## config.mk

```make
export PLATFORM = asap7
export DESIGN_NAME = mmio_timer_uart_tx
export DESIGN_NICKNAME = d
export VERILOG_FILES = /design/src/rtl/mmio_timer_uart_tx.sv
export SDC_FILE = /design/constraint.sdc
export NUM_CORES = 1
export LEC_CHECK = 0
export BUFFER_PORTS_ARGS = -buffer_cell BUFx2_ASAP7_75t_R
export CAP_MARGIN = 20
export CORE_UTILIZATION = 25
export CORNER = TC
export CTS_BUF_LIST = BUFx4_ASAP7_75t_R BUFx8_ASAP7_75t_R
export CTS_CLUSTER_SIZE = 25
export DETAILED_ROUTE_END_ITERATION = 16
export PLACE_DENSITY = 0.48
export SLEW_MARGIN = 30
export SYNTH_ARGS = -nofsm -noshare
export SYNTH_HDL_FRONTEND = slang
export SYNTH_SLANG_ARGS = --single-unit
```

## constraint.sdc

```tcl
# times in ps, capacitances in fF
create_clock -name clk -period 500 [get_ports clk]
set_input_delay 75 -clock clk [delete_from_list [all_inputs] [get_ports clk]]
set_output_delay 75 -clock clk [all_outputs]
set_load 2 [all_outputs]
```

## src/rtl/mmio_timer_uart_tx.sv

```systemverilog
// Data-bus responder with a free-running machine timer (compare + irq) and a console TX FIFO.
// Optional macro MMIO_PRESCALER_EN adds a 16-bit timer prescaler register at offset 0x14.
module mmio_timer_uart_tx #(
    parameter logic [31:0] BASE_ADDR  = 32'h1000_0000,
    parameter int          FIFO_DEPTH = 8,
    parameter int          ADDR_W     = 32,
    parameter int          DATA_W     = 32
) (
    input  logic              clk,
    input  logic              rst,
    input  logic              we,
    input  logic [ADDR_W-1:0] waddr,
    input  logic [DATA_W-1:0] wdata,
    input  logic              re,
    input  logic [ADDR_W-1:0] raddr,
    output logic [DATA_W-1:0] rdata,
    output logic              rhit,
    output logic              irq,
    output logic              tx_valid,
    output logic [7:0]        tx_data,
    input  logic              tx_ready
);
    localparam int PTR_W = $clog2(FIFO_DEPTH);
    localparam int CNT_W = PTR_W + 1;

    localparam logic [5:0] R_CTRL     = 6'h00;
    localparam logic [5:0] R_STATUS   = 6'h01;
    localparam logic [5:0] R_MTIME    = 6'h02;
    localparam logic [5:0] R_MTIMECMP = 6'h03;
    localparam logic [5:0] R_TXDATA   = 6'h04;
`ifdef MMIO_PRESCALER_EN
    localparam logic [5:0] R_PRESCALE = 6'h05;
`endif

    logic              ctrl_ten, ctrl_ien, pend, ovf;
    logic [DATA_W-1:0] mtime, mtimecmp, status;
    logic [7:0]        fifo_mem [FIFO_DEPTH];
    logic [PTR_W-1:0]  rd_ptr, wr_ptr;
    logic [CNT_W-1:0]  count;
    logic              w_win, full, empty, pop, push_req, push, pend_set, tick;
    logic [5:0]        wsel;
    logic              unused_addr_bits;

    assign unused_addr_bits = ^{waddr[1:0], raddr[1:0]};

    assign w_win    = we && (waddr[31:8] == BASE_ADDR[31:8]);
    assign wsel     = waddr[7:2];
    assign rhit     = re && (raddr[31:8] == BASE_ADDR[31:8]);

    assign full     = (count == CNT_W'(FIFO_DEPTH));
    assign empty    = (count == '0);
    assign tx_valid = !empty;
    assign tx_data  = empty ? 8'h00 : fifo_mem[rd_ptr];
    assign pop      = tx_valid && tx_ready;
    assign push_req = w_win && (wsel == R_TXDATA);
    // A pop in the same edge frees the slot, so a full FIFO can still accept.
    assign push     = push_req && (!full || pop);
    assign pend_set = ctrl_ten && (mtime == mtimecmp);

`ifdef MMIO_PRESCALER_EN
    logic [15:0] prescale, pcnt;
    assign tick = ctrl_ten && (pcnt == prescale);

    always_ff @(posedge clk) begin
        if (rst) begin
            prescale <= '0;
            pcnt     <= '0;
        end else if (w_win && (wsel == R_PRESCALE)) begin
            prescale <= wdata[15:0];
            pcnt     <= '0;
        end else if (ctrl_ten) begin
            pcnt <= (pcnt == prescale) ? 16'h0 : pcnt + 16'h1;
        end
    end
`else
    assign tick = ctrl_ten;
`endif

    always_ff @(posedge clk) begin
        if (rst) begin
            ctrl_ten <= 1'b0;
            ctrl_ien <= 1'b0;
            pend     <= 1'b0;
            ovf      <= 1'b0;
            mtime    <= '0;
            mtimecmp <= '1;
            rd_ptr   <= '0;
            wr_ptr   <= '0;
            count    <= '0;
            irq      <= 1'b0;
        end else begin
            if (w_win && (wsel == R_CTRL)) begin
                ctrl_ten <= wdata[0];
                ctrl_ien <= wdata[1];
            end
            if (w_win && (wsel == R_MTIME))
                mtime <= wdata;
            else if (tick)
                mtime <= mtime + DATA_W'(1);
            if (w_win && (wsel == R_MTIMECMP))
                mtimecmp <= wdata;
            // Hardware set takes priority over software clear.
            if (pend_set)
                pend <= 1'b1;
            else if (w_win && (wsel == R_STATUS) && wdata[0])
                pend <= 1'b0;
            if (push_req && !push)
                ovf <= 1'b1;
            else if (w_win && (wsel == R_STATUS) && wdata[3])
                ovf <= 1'b0;
            irq <= pend & ctrl_ien;
            if (pop)
                rd_ptr <= rd_ptr + PTR_W'(1);
            if (push)
                wr_ptr <= wr_ptr + PTR_W'(1);
            if (push && !pop)
                count <= count + CNT_W'(1);
            else if (pop && !push)
                count <= count - CNT_W'(1);
        end
    end

    always_ff @(posedge clk) begin
        if (push)
            fifo_mem[wr_ptr] <= wdata[7:0];
    end

    always_comb begin
        status        = '0;
        status[0]     = pend;
        status[1]     = full;
        status[2]     = empty;
        status[3]     = ovf;
        status[8 +: CNT_W] = count;
    end

    always_comb begin
        rdata = '0;
        if (rhit) begin
            case (raddr[7:2])
                R_CTRL:     rdata = DATA_W'({ctrl_ien, ctrl_ten});
                R_STATUS:   rdata = status;
                R_MTIME:    rdata = mtime;
                R_MTIMECMP: rdata = mtimecmp;
`ifdef MMIO_PRESCALER_EN
                R_PRESCALE: rdata = DATA_W'(prescale);
`endif
                default:    rdata = '0;
            endcase
        end
    end
endmodule

```

Word-level counts from Yosys, hierarchy flattened
Memory sizes are Yosys's and may differ from the RTL's. A register that Yosys moved wholly into a read port is not among the register bits.
Index checks and enable logic that the tools add are counted.

operators by class
  add/sub/neg operators = 5
  equal/unequal tests = 11
  reductions and logical operators = 27
  muxes and demuxes = 15
  bitwise operators = 1

operators by type and width
  kind                                               number
  case mux 32 bit (4 select lines)                   1
  two-way mux 32 bit                                 3
  == test 24 x 21 -> 1 bit (second input constant)   2
  adder 32 x 1 -> 32 bit (second input constant)     1
  == test 32 bit                                     1
  == test 6 x 2 -> 1 bit (second input constant)     4
  logical AND 1 bit                                  15
  == test 6 x 1 -> 1 bit (second input constant)     2
  zero test 6 bit                                    2
  two-way mux 4 bit                                  2
  two-way mux 8 bit                                  1
  nonzero test 2 bit                                 4
  adder 3 x 1 -> 3 bit (second input constant)       2
  == test 6 x 3 -> 1 bit (second input constant)     1
  two-way mux 1 bit                                  6
  two-way mux 3 bit                                  2
  adder 4 x 1 -> 4 bit (second input constant)       1
  == test 4 bit (second input constant)              1
  zero test 1 bit                                    4
  zero test 4 bit                                    1
  subtractor 4 x 1 -> 4 bit (second input constant)  1
  AND 1 bit                                          1
  logical OR 1 bit                                   1

word-level totals
  word-level logic and storage cells = 70
  memory bits (writable) = 64
  output and inout bits = 43
  input bits = 101
  memories = 1
  register bits after elaboration = 79

memories
  name      depth  width  rd ports  clocked after Yosys merged registers in  wr ports  line  RTL
  fifo_mem  8      8      1         1                                        1         37    logic [7:0] fifo_mem [FIFO_DEPTH];

Longest topological paths before layout
Gate-level depths: netlist of the first run.

  word-level depth = 9
  gate-level depth with buffers = 9
  mapped depth without buffers = 8

Least setup slack after synthesis of the first run
Ideal clock, no wire load.

  path kind = input-to-output
  start point = input raddr[19]
  end point = output rdata[0]
  data required time = 425.0 ps
  cell stages on the path = 7
  data arrival time = 317.9 ps
  slack = 107.1 ps
  buffers on the path = 2
  cells stage by stage = OR4x1 -> OR5x1 -> OR5x1 -> OR2x2 -> BUFx2 -> BUFx2 -> AOI21x1

on the way
  cells in the longest elaborated chain, start to end = 3

RTL lines
  item                      line  RTL
  start: declaration        15    input logic [ADDR_W-1:0] raddr,
  == test 24 x 21 -> 1 bit  48    assign rhit = re && (raddr[31:8] == BASE_ADDR[31:8]);
  logical AND 1 bit         48
  two-way mux 32 bit        139   if (rhit) begin
  end: declaration          16    output logic [DATA_W-1:0] rdata,

No other way between the ends.

Final worst setup path of the first run
  start point = register count[0]
  end point = output rdata[2]

on the way
  cells in the longest elaborated chain, start to end = 3

RTL lines
  item                              line  RTL
  start: declaration                39    logic [CNT_W-1:0] count;
  start signal: assignment          117   count <= count + CNT_W'(1);
  start signal: assignment          119   count <= count - CNT_W'(1);
  zero test 4 bit                   51    assign empty = (count == '0);
  case mux 32 bit (4 select lines)  140   case (raddr[7:2])
  two-way mux 32 bit                139

No other way between the ends.

==> results of run 1 <==
-- metal layers --
| metal | GRT usage, % | up-vias |
|---|---|---|
| M1 | - | 3618 |
| M2 | 14.4 | 4874 |
| M3 | 12.0 | 340 |
| M4 | 2.03 | 122 |
| M5 | 2.71 | 2 |
| M6 | 0 | 2 |
| M7 | 0 | - |
-- layout make-up --
cell class                 count  share of cell area (%)
tap                          164                    3.44
inverter                      79                    2.48
clock inverter                12                   0.881
clock buffer                  20                    2.41
timing repair buffer         153                    8.34
sequential                   146                    30.6
multi-input combinational    702                    51.8
-- report_power, final --
part | switching [mW] | internal, mW | total, mW
combinational | 0.124 | 0.106 | 0.230
clock | 0.143 | 0.140 | 0.283
sequential | 0.0192 | 0.361 | 0.380
-- stage by stage --
stage                     hold slack [ps]  power [mW]  cells
after floorplan                      61.5       0.554    999
after global placement               63.7       0.626   1244
after detailed placement             64.4       0.627   1244
after CTS                            31.3       0.902   1276
after global routing                 29.9       0.922   1276
final                                34.8       0.892   1276
-- sequential cells by signal, summed over array words and instances (netlist names), named ones only --
register / flops
rd_ptr: 3
irq: 1
ctrl_ien: 1
fifo_mem: 64
wr_ptr: 3
ctrl_ten: 1
pend: 1
count: 4
mtime: 32
mtimecmp: 32
ovf: 1
-- worst max-delay path, cell delays in order (launching register included) --
cell and delay, ps:
DFFHQNx1 82, AND3x1 45, AND2x2 26, INVx1 42
OA21x2 42, OA22x2 30, NOR2x1 11, BUFx2 23
-- cell usage after synthesis --
library cell,count,area [um2]
AO21x1,14,1.22
NAND2x1,156,13.6
OR3x1,42,3.67
INVx1,79,3.46
NOR3x1,3,0.481
DFFHQNx1,146,42.6
OAI21x1,11,1.28
NAND2x2,1,0.146
AO221x1,4,0.583
OA21x2,92,9.39
XOR2x2,21,3.37
BUFx2,44,3.21
AO31x2,1,0.233
AND2x2,39,3.41
BUFx4f,1,0.117
AND4x1,2,0.204
OA211x2,37,4.32
OAI22x1,10,1.46
OA22x2,32,4.67
AOI221x1,2,0.408
BUFx6f,12,1.75
BUFx12f,9,2.36
OR3x2,1,0.102
AO32x1,1,0.117
NOR2x1,38,3.32
OR4x1,35,3.57
OR2x2,53,4.64
AND5x1,2,0.233
NAND3x1,1,0.160
FAx1,1,0.204
AO222x2,1,0.175
BUFx3,6,0.525
XNOR2x2,10,1.60
AO21x2,28,2.86
AO22x1,6,0.787
AOI21x1,7,0.816
AND3x1,33,2.89
OR5x1,18,2.10
-- kinds of logic after synthesis --
kind of cell,after synthesis,share of synthesized area [%]
AND/OR/NAND/NOR,424,30.6
AO/OA/AOI/OAI,246,22.5
buffers and inverters,151,9.06
flip-flops,146,33.8
XOR/XNOR,31,3.94
adder cells (fa/ha/maj),1,0.162
-- worst min-delay path by stage --
stage,endpoint,cells after the start,slack [ps],start
finish,mtime[29]$_SDFFE_PP0P_,3,35,wdata[29]
global route,mtime[17]$_SDFFE_PP0P_,3,30,wdata[17]
CTS,mtime[16]$_SDFFE_PP0P_,3,31,wdata[16]
detailed placement,flip-flop,2,64,rd_ptr[0]$_SDFFE_PP0P_
global placement,flip-flop,2,64,rd_ptr[0]$_SDFFE_PP0P_
floorplan,irq$_SDFF_PP0_,2,62,pend$_SDFFE_PP0P_
==> qor.csv, run 1 <==
stage,metric,value,unit
routing,wl_m2,1340,um
sta,drv_slew,0,
logic_synthesis,syn-cell-area,126,um2
logic_synthesis,yosysSeqAreaShare,33.8,%
placed_design,place_area,134,um2
worst_setup_path,startpoint,count[0]$_SDFFE_PP0P_,
routing,via_count,8958,
worst_setup_path,r2r-start,count[0]$_SDFFE_PP0P_,
placed_design,port_buffers,139,
routing,vias_per_cell,7.02,
final_layout,fill_cells,2284,
logic_synthesis,synth_cell_types,38,
sta,fin_crit,445,ps
final_layout,layout_common_cells,"NAND2x1, DFFHQNx1, BUFx2",
worst_setup_path,crit_fanout,12,
cts,cts_tree,built,
routing,wl_m4,169,um
worst_setup_path,reg2reg_depth,6,
placed_design,dp_hpwl,2290,um
worst_setup_path,crit_type,flip-flop to output port,
routing,drc,0,
worst_setup_path,cp-end-kind,output port,
final_layout,layout-drive-gt1-share,45.1,%
logic_synthesis,netlist_instances,999,
cts,cts_buffer_depth,2,
global_routing,grt_max_degree,65,
worst_setup_path,cp.required,425,ps
global_routing,grt_pass1_wl,4660,um
logic_synthesis,syn_avg_cell_area,0.126,um2
cts,clock_sinks,146,
routing,ant_nets,0,
min_path,hold_class,input pin to flip-flop,
cts,ctsResizeCount,0,
power_and_ir_drop,pwr_density_cell,6420,nW/um2
worst_setup_path,reg2reg_slack,137,ps
sta,final.setup_skew,4.54,ps
cts,clock-root-buffer,BUFx8,
power_and_ir_drop,peakVddDrop,2.23,mV
floorplanning,rows,82,
sta,layout_worst_path_cycle_share,89.0,%
routing,wl_per_cell,2.45,um
placed_design,post-place-ws,59.9,ps
sta,finalSetupViolCount,0,
final_layout,final_nets,1201,
sta,hold_viol,0,
routing,drtIter0Drc,172,
sta,max_freq,2250,MHz
worst_setup_path,critPathLaunchType,flip-flop,
floorplanning,initial_core_util,25.4,%
floorplanning,core,496,um2
global_routing,first_global_vias,8353,
routing,drtPass1Iterations,4,
sta,tns,0,ps
logic_synthesis,synth_seq_cells,146,
sta,fin_ws,55.2,ps
final_layout,multi_input_area,72.1,um2
floorplanning,ios,144,
final_layout,diodes,0,
sta,rsz0062_at_grt,no,
worst_setup_path,crit_path_end,rdata[2],
worst_setup_path,rr_endpoint,fifo_mem[3][2]$_DFFE_PP_,
cts,cts_buffers,17,
final_layout,area_delta_synth_final,10.3,%
floorplanning,die_w,24.5,um
global_routing,track_usage,6.34,%
logic_synthesis,syn_nets,1101,
cts,postCtsSetupRepairBufs,0,
cts,hold_buffers,0,
final_layout,regArea,42.6,um2
routing,wl,3120,um
global_routing,grt_overflow,0,
power_and_ir_drop,p_leak,141,nW
cts,htreeDepth,4,
final_layout,stdcell_area,139,um2
flow_run,cap_violations,0,
sta,tightest_slew,157,ps
sta,relSlewSlack,51.0,%
run_status,status,"finished, final reports clean",
final_layout,final_util,28.0,%
floorplanning,die_y,24.5,um
logic_synthesis,yosysWarnings,1,
floorplanning,dieArea,598,um2
worst_setup_path,critPathArrivalTime,370,ps
cts,clkTransAtPathRegs,19,ps
final_layout,layout_commonest_cell,NAND2x1,
placed_design,place_congestion,0.529,
routing,m3WireLength,1420,um
cts,clock_latency,65,ps
(Power assumes the default switching activity.)
==> inputs of run 2 (changes only) <==
--- a/config.mk
+++ b/config.mk
@@ -13,7 +13,8 @@
 export CTS_CLUSTER_SIZE = 25
 export DETAILED_ROUTE_END_ITERATION = 16
 export PLACE_DENSITY = 0.48
-export SLEW_MARGIN = 30
+export REMOVE_ABC_BUFFERS = 1
+export SLEW_MARGIN = 0
 export SYNTH_ARGS = -nofsm -noshare
 export SYNTH_HDL_FRONTEND = slang
 export SYNTH_SLANG_ARGS = --single-unit
==> qor.csv, run 2 (synthesized netlist as in run 1, its figures left out) <==
stage,metric,value,unit,change
worst_setup_path,rr_endpoint,fifo_mem[7][0]$_DFFE_PP_,,was fifo_mem[3][2]$_DFFE_PP_
worst_setup_path,crit_chain,AND3x1 -> AND2x2 -> INVx1 -> OA21x2 -> OA22x2 -> NOR2x1 -> BUFx2,,unchanged
min_path,hold_class,input pin to flip-flop,,unchanged
sta,tightest_slew,154,ps,was 157 ps
routing,m3WireLength,1420,um,about the same
sta,relSlewSlack,52.0,%,was 51.0%
power_and_ir_drop,design_power_total,0.915,mW,was 0.892 mW
final_layout,largest_register_ffs,64,,unchanged
min_path,hp-start,wdata[29],,unchanged
worst_setup_path,reg2reg_depth,6,,unchanged
routing,drc,0,,unchanged
final_layout,layout_common_cells,"NAND2x1, DFFHQNx1, BUFx2",,unchanged
final_layout,diodes,0,,unchanged
worst_setup_path,cp.required,425,ps,about the same
routing,wl,3180,um,was 3120 um
cts,clkTransAtPathRegs,17,ps,was 19 ps
floorplanning,ios,144,,unchanged
routing,drtIter0Drc,223,,was 172
routing,via_count,9139,,was 8958
sta,drv_slew,0,,unchanged
floorplanning,core,496,um2,unchanged
min_path,holdPathEnd,mtime[29]$_SDFFE_PP0P_,,unchanged
floorplanning,die_y,24.5,um,unchanged
final_layout,area_delta_synth_final,10.9,%,was 10.3%
routing,wl_per_cell,2.49,um,was 2.45 um
power_and_ir_drop,comb_power_share,24.8,%,was 25.7%
power_and_ir_drop,power_frac_clock,33.6,%,was 31.7%
floorplanning,die_w,24.5,um,unchanged
cts,clock_sinks,146,,unchanged
sta,tns,0,ps,unchanged
global_routing,grt_overflow,0,,unchanged
worst_setup_path,r2r-start,count[1]$_SDFFE_PP0P_,,was count[0]$_SDFFE_PP0P_
final_layout,final_nets,1201,,unchanged
cts,cts_tree,built,,unchanged
floorplanning,initial_core_util,25.4,%,unchanged
min_path,whs_path_depth,3,,unchanged
sta,fin_crit,444,ps,was 445 ps
final_layout,layout_commonest_cell,NAND2x1,,unchanged
final_layout,regMostFlops,fifo_mem,,unchanged
worst_setup_path,reg2reg_slack,143,ps,was 137 ps
final_layout,largestRegisters,"fifo_mem (64), mtime (32), mtimecmp (32)",,unchanged
sta,rsz0062_at_grt,no,,unchanged
power_and_ir_drop,switching_share,31.0,%,was 32.0%
cts,hold_buffers,0,,unchanged
placed_design,place_congestion,0.561,,was 0.529
power_and_ir_drop,pwr_density_cell,6550,nW/um2,was 6420 nW/um2
routing,wl_m4,195,um,was 169 um
worst_setup_path,crit_fanout,12,,unchanged
floorplanning,rows,82,,unchanged
sta,layout_worst_path_cycle_share,88.8,%,was 89.0%
power_and_ir_drop,p_int,0.631,mW,was 0.606 mW
placed_design,dp_hpwl,2280,um,was 2290 um
final_layout,final_util,28.2,%,was 28.0%
cts,htreeDepth,4,,unchanged
routing,wl_m2,1420,um,was 1340 um
final_layout,final_cells,1276,,unchanged
cts,postCtsSetupRepairBufs,0,,unchanged
global_routing,grt_pass1_wl,4690,um,was 4660 um
routing,ant_nets,0,,unchanged
worst_setup_path,cp-end-kind,output port,,unchanged
cts,clock_latency,67,ps,was 65 ps
sta,final.setup_skew,5.21,ps,was 4.54 ps
global_routing,first_global_vias,8358,,was 8353
placed_design,post-place-ws,60.0,ps,was 59.9 ps
power_and_ir_drop,seqPwrFrac,41.6,%,was 42.6%
placed_design,port_buffers,139,,unchanged
worst_setup_path,critPathArrivalTime,369,ps,was 370 ps
final_layout,layout-drive-gt1-share,45.1,%,unchanged
worst_setup_path,critPathSlowestCell,DFFHQNx1,,unchanged
global_routing,grt_max_degree,44,,was 65
cts,cts_buffer_depth,2,,unchanged
flow_run,cap_violations,0,,unchanged
placed_design,dp.cells,1244,,unchanged
routing,vias_per_cell,7.16,,was 7.02
routing,drtPass1Iterations,4,,unchanged
power_and_ir_drop,peakVddDrop,1.95,mV,was 2.23 mV
cts,clock-root-buffer,BUFx8,,unchanged
cts,cts_buffers,17,,unchanged
power_and_ir_drop,p_switching,0.284,mW,was 0.286 mW
sta,hold_viol,0,,unchanged
run_status,status,"finished, final reports clean",,unchanged
worst_setup_path,cpPeakStageDelay,79,ps,was 82 ps
worst_setup_path,critPathLaunchType,flip-flop,,unchanged
cts,ctsResizeCount,0,,unchanged
sta,fin_ws,56.1,ps,was 55.2 ps
worst_setup_path,crit_type,flip-flop to output port,,unchanged
global_routing,track_usage,6.39,%,was 6.34%
sta,max_freq,2250,MHz,about the same
floorplanning,dieArea,598,um2,unchanged
power_and_ir_drop,p_leak,142,nW,was 141 nW
sta,finalSetupViolCount,0,,unchanged
==> run 2: cell types whose count changed in the layout (fill, tap and decap cells not counted), moves of 2 or more <==
cell    change
BUFx3       -4
BUFx4       -2
BUFx6f      +4
BUFx8       +5
INVx2       -3
INVx5       -2
==> run 2: power groups by stage <==
stage               Clock, mW  Sequential, mW  Combinational (mW)
floorplan                   0           0.404               0.133
global placement            0           0.394               0.228
detailed placement          0           0.394               0.229
CTS                     0.313           0.382               0.230
global route            0.324           0.382               0.240
finish                  0.307           0.381               0.227
==> run 2: critical path, delay by kind of cell (launching register included) <==
family                 cells  cell delay [ps]
AO/OA/AOI/OAI              2               69
buffers and inverters      2               67
flip-flops                 1               79
AND/OR/NAND/NOR            3               86
==> run 2: layout make-up <==
| class | count | area [um2] |
|---|---|---|
| Sequential cell | 146 | 42.6 |
| Timing Repair Buffer | 153 | 11.8 |
| Clock buffer | 23 | 4.02 |
| Tap cell | 164 | 4.78 |
| Multi-Input combinational cell | 702 | 72.1 |
| Inverter | 79 | 3.46 |
| Fill cell | 2300 | 356 |
| Clock inverter | 9 | 1.05 |
==> run 2: layer usage <==
layer	up-vias	track usage [%]	share of wire, %
M1	3618	-	-
M2	5023	15.2	45
M3	397	12.0	45
M4	101	2.06	6.1
M5	0	2.02	4.5
M6	0	0	0
M7	-	0	0
==> run 2: worst max-delay path by stage <==
stage / start / endpoint / slack, ps / cells after the start
after floorplan: waddr[23] / mtimecmp[10]$_SDFFE_PP1P_ / -3 / 6
after global placement: raddr[19] / rdata[4] / 60 / 8
after detailed placement: raddr[19] / rdata[4] / 60 / 8
after CTS: count[1]$_SDFFE_PP0P_ / rdata[2] / 51 / 7
after global routing: count[1]$_SDFFE_PP0P_ / rdata[2] / 40 / 7
final: count[1]$_SDFFE_PP0P_ / rdata[2] / 56 / 7
==> run 2: per-stage QoR <==
step | hold WS (ps) | cell area, um2
after detailed placement | 64.3 | 135
after global placement | 63.6 | 135
after global routing | 29.9 | 140
final | 33.6 | 140
after floorplan | 61.5 | 118
after CTS | 29.6 | 140
==> inputs of run 3 (changes only) <==
==> constraint.sdc (replaced) <==
# times in ps, capacitances in fF
create_clock -name clk -period 500 [get_ports clk]
set_input_delay 25 -clock clk [delete_from_list [all_inputs] [get_ports clk]]
set_output_delay 25 -clock clk [all_outputs]
set_load 2 [all_outputs]
==> qor.csv, run 3 (synthesized netlist as in run 1, its figures left out) <==
stage,metric,value,unit,change
sta,drv_slew,0,,unchanged
placed_design,dp.cells,1238,,was 1244
floorplanning,ios,144,,unchanged
worst_setup_path,crit_type,flip-flop to output port,,unchanged
final_layout,diodes,0,,unchanged
global_routing,grt_pass1_wl,4660,um,was 4690 um
floorplanning,initial_core_util,25.4,%,unchanged
placed_design,place_congestion,0.569,,was 0.561
power_and_ir_drop,p_leak,141,nW,was 142 nW
global_routing,grt_max_degree,65,,was 44
worst_setup_path,critPathLaunchType,flip-flop,,unchanged
routing,drtPass1Iterations,4,,unchanged
worst_setup_path,critPathSlowestCell,DFFHQNx1,,unchanged
routing,wl_m2,1390,um,was 1420 um
sta,fin_crit,408,ps,was 444 ps
routing,wl,3120,um,was 3180 um
routing,ant_nets,0,,unchanged
routing,wl_m4,196,um,was 195 um
sta,layout_worst_path_cycle_share,81.5,%,was 88.8%
final_layout,layout-drive-gt1-share,46.4,%,was 45.1%
routing,m3WireLength,1380,um,was 1420 um
global_routing,track_usage,6.34,%,was 6.39%
worst_setup_path,cpPeakStageDelay,100,ps,was 79 ps
power_and_ir_drop,pwr_density_cell,6310,nW/um2,was 6550 nW/um2
placed_design,dp_hpwl,2200,um,was 2280 um
sta,finalSetupViolCount,0,,unchanged
floorplanning,die_w,24.5,um,unchanged
final_layout,layout_commonest_cell,BUFx2,,was NAND2x1
cts,cts_buffers,17,,unchanged
final_layout,area_delta_synth_final,11.6,%,was 10.9%
sta,tightest_slew,207,ps,was 154 ps
sta,final.setup_skew,4.74,ps,was 5.21 ps
final_layout,largest_register_ffs,64,,unchanged
cts,clkTransAtPathRegs,17,ps,about the same
power_and_ir_drop,peakVddDrop,2.43,mV,was 1.95 mV
cts,cts_tree,built,,unchanged
cts,ctsResizeCount,0,,unchanged
final_layout,regMostFlops,fifo_mem,,unchanged
routing,drtIter0Drc,177,,was 223
final_layout,largestRegisters,"fifo_mem (64), mtime (32), mtimecmp (32)",,unchanged
floorplanning,rows,82,,unchanged
routing,top_layer,M7,,was M5
sta,hold_viol,0,,unchanged
sta,relSlewSlack,35.4,%,was 52.0%
global_routing,grt_overflow,0,,unchanged
worst_setup_path,critPathArrivalTime,383,ps,was 369 ps
worst_setup_path,cp.required,475,ps,was 425 ps
worst_setup_path,crit_chain,INVx1 -> OA211x2 -> OR3x1 -> AND3x1 -> BUFx2,,was AND3x1 -> AND2x2 -> INVx1 -> OA21x2 -> OA22x2 -> NOR2x1 -> BUFx2
run_status,status,"finished, final reports clean",,unchanged
sta,rsz0062_at_grt,no,,unchanged
cts,clock_sinks,146,,unchanged
cts,clock-root-buffer,BUFx8,,unchanged
flow_run,cap_violations,0,,unchanged
final_layout,final_cells,1302,,was 1276
sta,tns,0,ps,unchanged
worst_setup_path,crit_fanout,17,,was 12
min_path,hold_class,input pin to flip-flop,,unchanged
cts,clock_latency,66,ps,was 67 ps
sta,max_freq,2450,MHz,was 2250 MHz
cts,htreeDepth,4,,unchanged
floorplanning,die_y,24.5,um,unchanged
floorplanning,dieArea,598,um2,unchanged
sta,hold_slack,2.70,ps,was 33.6 ps
routing,drc,0,,unchanged
worst_setup_path,cp-end-kind,output port,,unchanged
floorplanning,core,496,um2,unchanged
final_layout,layout_common_cells,"BUFx2, NAND2x1, DFFHQNx1",,"was NAND2x1, DFFHQNx1, BUFx2"
routing,vias_per_cell,7.06,,was 7.16
routing,via_count,9196,,was 9139
global_routing,first_global_vias,8584,,was 8358
sta,fin_ws,92.3,ps,was 56.1 ps
placed_design,post-place-ws,132,ps,was 60.0 ps
cts,cts_buffer_depth,2,,unchanged
routing,wl_per_cell,2.40,um,was 2.49 um
final_layout,final_nets,1228,,was 1201
placed_design,port_buffers,139,,unchanged
run 3: final timing paths:
kind / start / endpoint / slack, ps / cells past startpoint
setup / recovery: flip-flop / tx_data[4] / 92 / 5
hold / removal: wdata[5] / fifo_mem[6][5]$_DFFE_PP_ / 3 / 2
setup reg to reg: mtime[2]$_SDFFE_PP0P_ / mtime[16]$_SDFFE_PP0P_ / 133 / 7
hold reg to reg: pend$_SDFFE_PP0P_ / irq$_SDFF_PP0_ / 65 / 2
run 3: timing repair:
action | 4_1_cts | 5_1_grt
setup endpoints to repair | 0 | 0
hold buffers | 29 | 4
setup buffers | 0 | 0
endpoints found under the hold margin | 48 | 4
run 3: layout make-up:
type,count,area [um2]
Clock buffer,19,3.25
Clock inverter,12,1.22
Fill cell,2309,355
Inverter,79,3.46
Multi-Input combinational cell,702,72.1
Sequential cell,146,42.6
Tap cell,164,4.78
Timing Repair Buffer,180,13.3
run 3: per-layer routing:
metal,up-vias,global-route usage [%]
M6,2,0
M1,3671,-
M4,120,1.89
M2,4992,15.2
M5,2,2.32
M3,409,11.6
M7,-,0.104
run 3: critical path, delay by kind of cell, from the launching register on:
family / cells / cell delay [ps]
DFF: 1 / 100
AOI/OAI and AO/OA: 1 / 65
buffers and inverters: 2 / 98
and+or+nand+nor: 2 / 52
run 3: power breakdown:
group / switching, mW / internal, mW / leakage, nW
combinational: 0.127 / 0.106 / 104
sequential: 0.0134 / 0.361 / 31.3
clock: 0.144 / 0.136 / 5.58
run 3: metrics by stage:
step / utilization, % / power [mW] / cell area, um2
2_1_floorplan: - / 0.537 / 118
3_3_place_gp: 27.0 / 0.618 / 134
3_5_place_dp: 27.0 / 0.619 / 134
4_1_cts: 28.3 / 0.894 / 140
5_1_grt: 28.4 / 0.917 / 141
6_report: 28.4 / 0.888 / 141
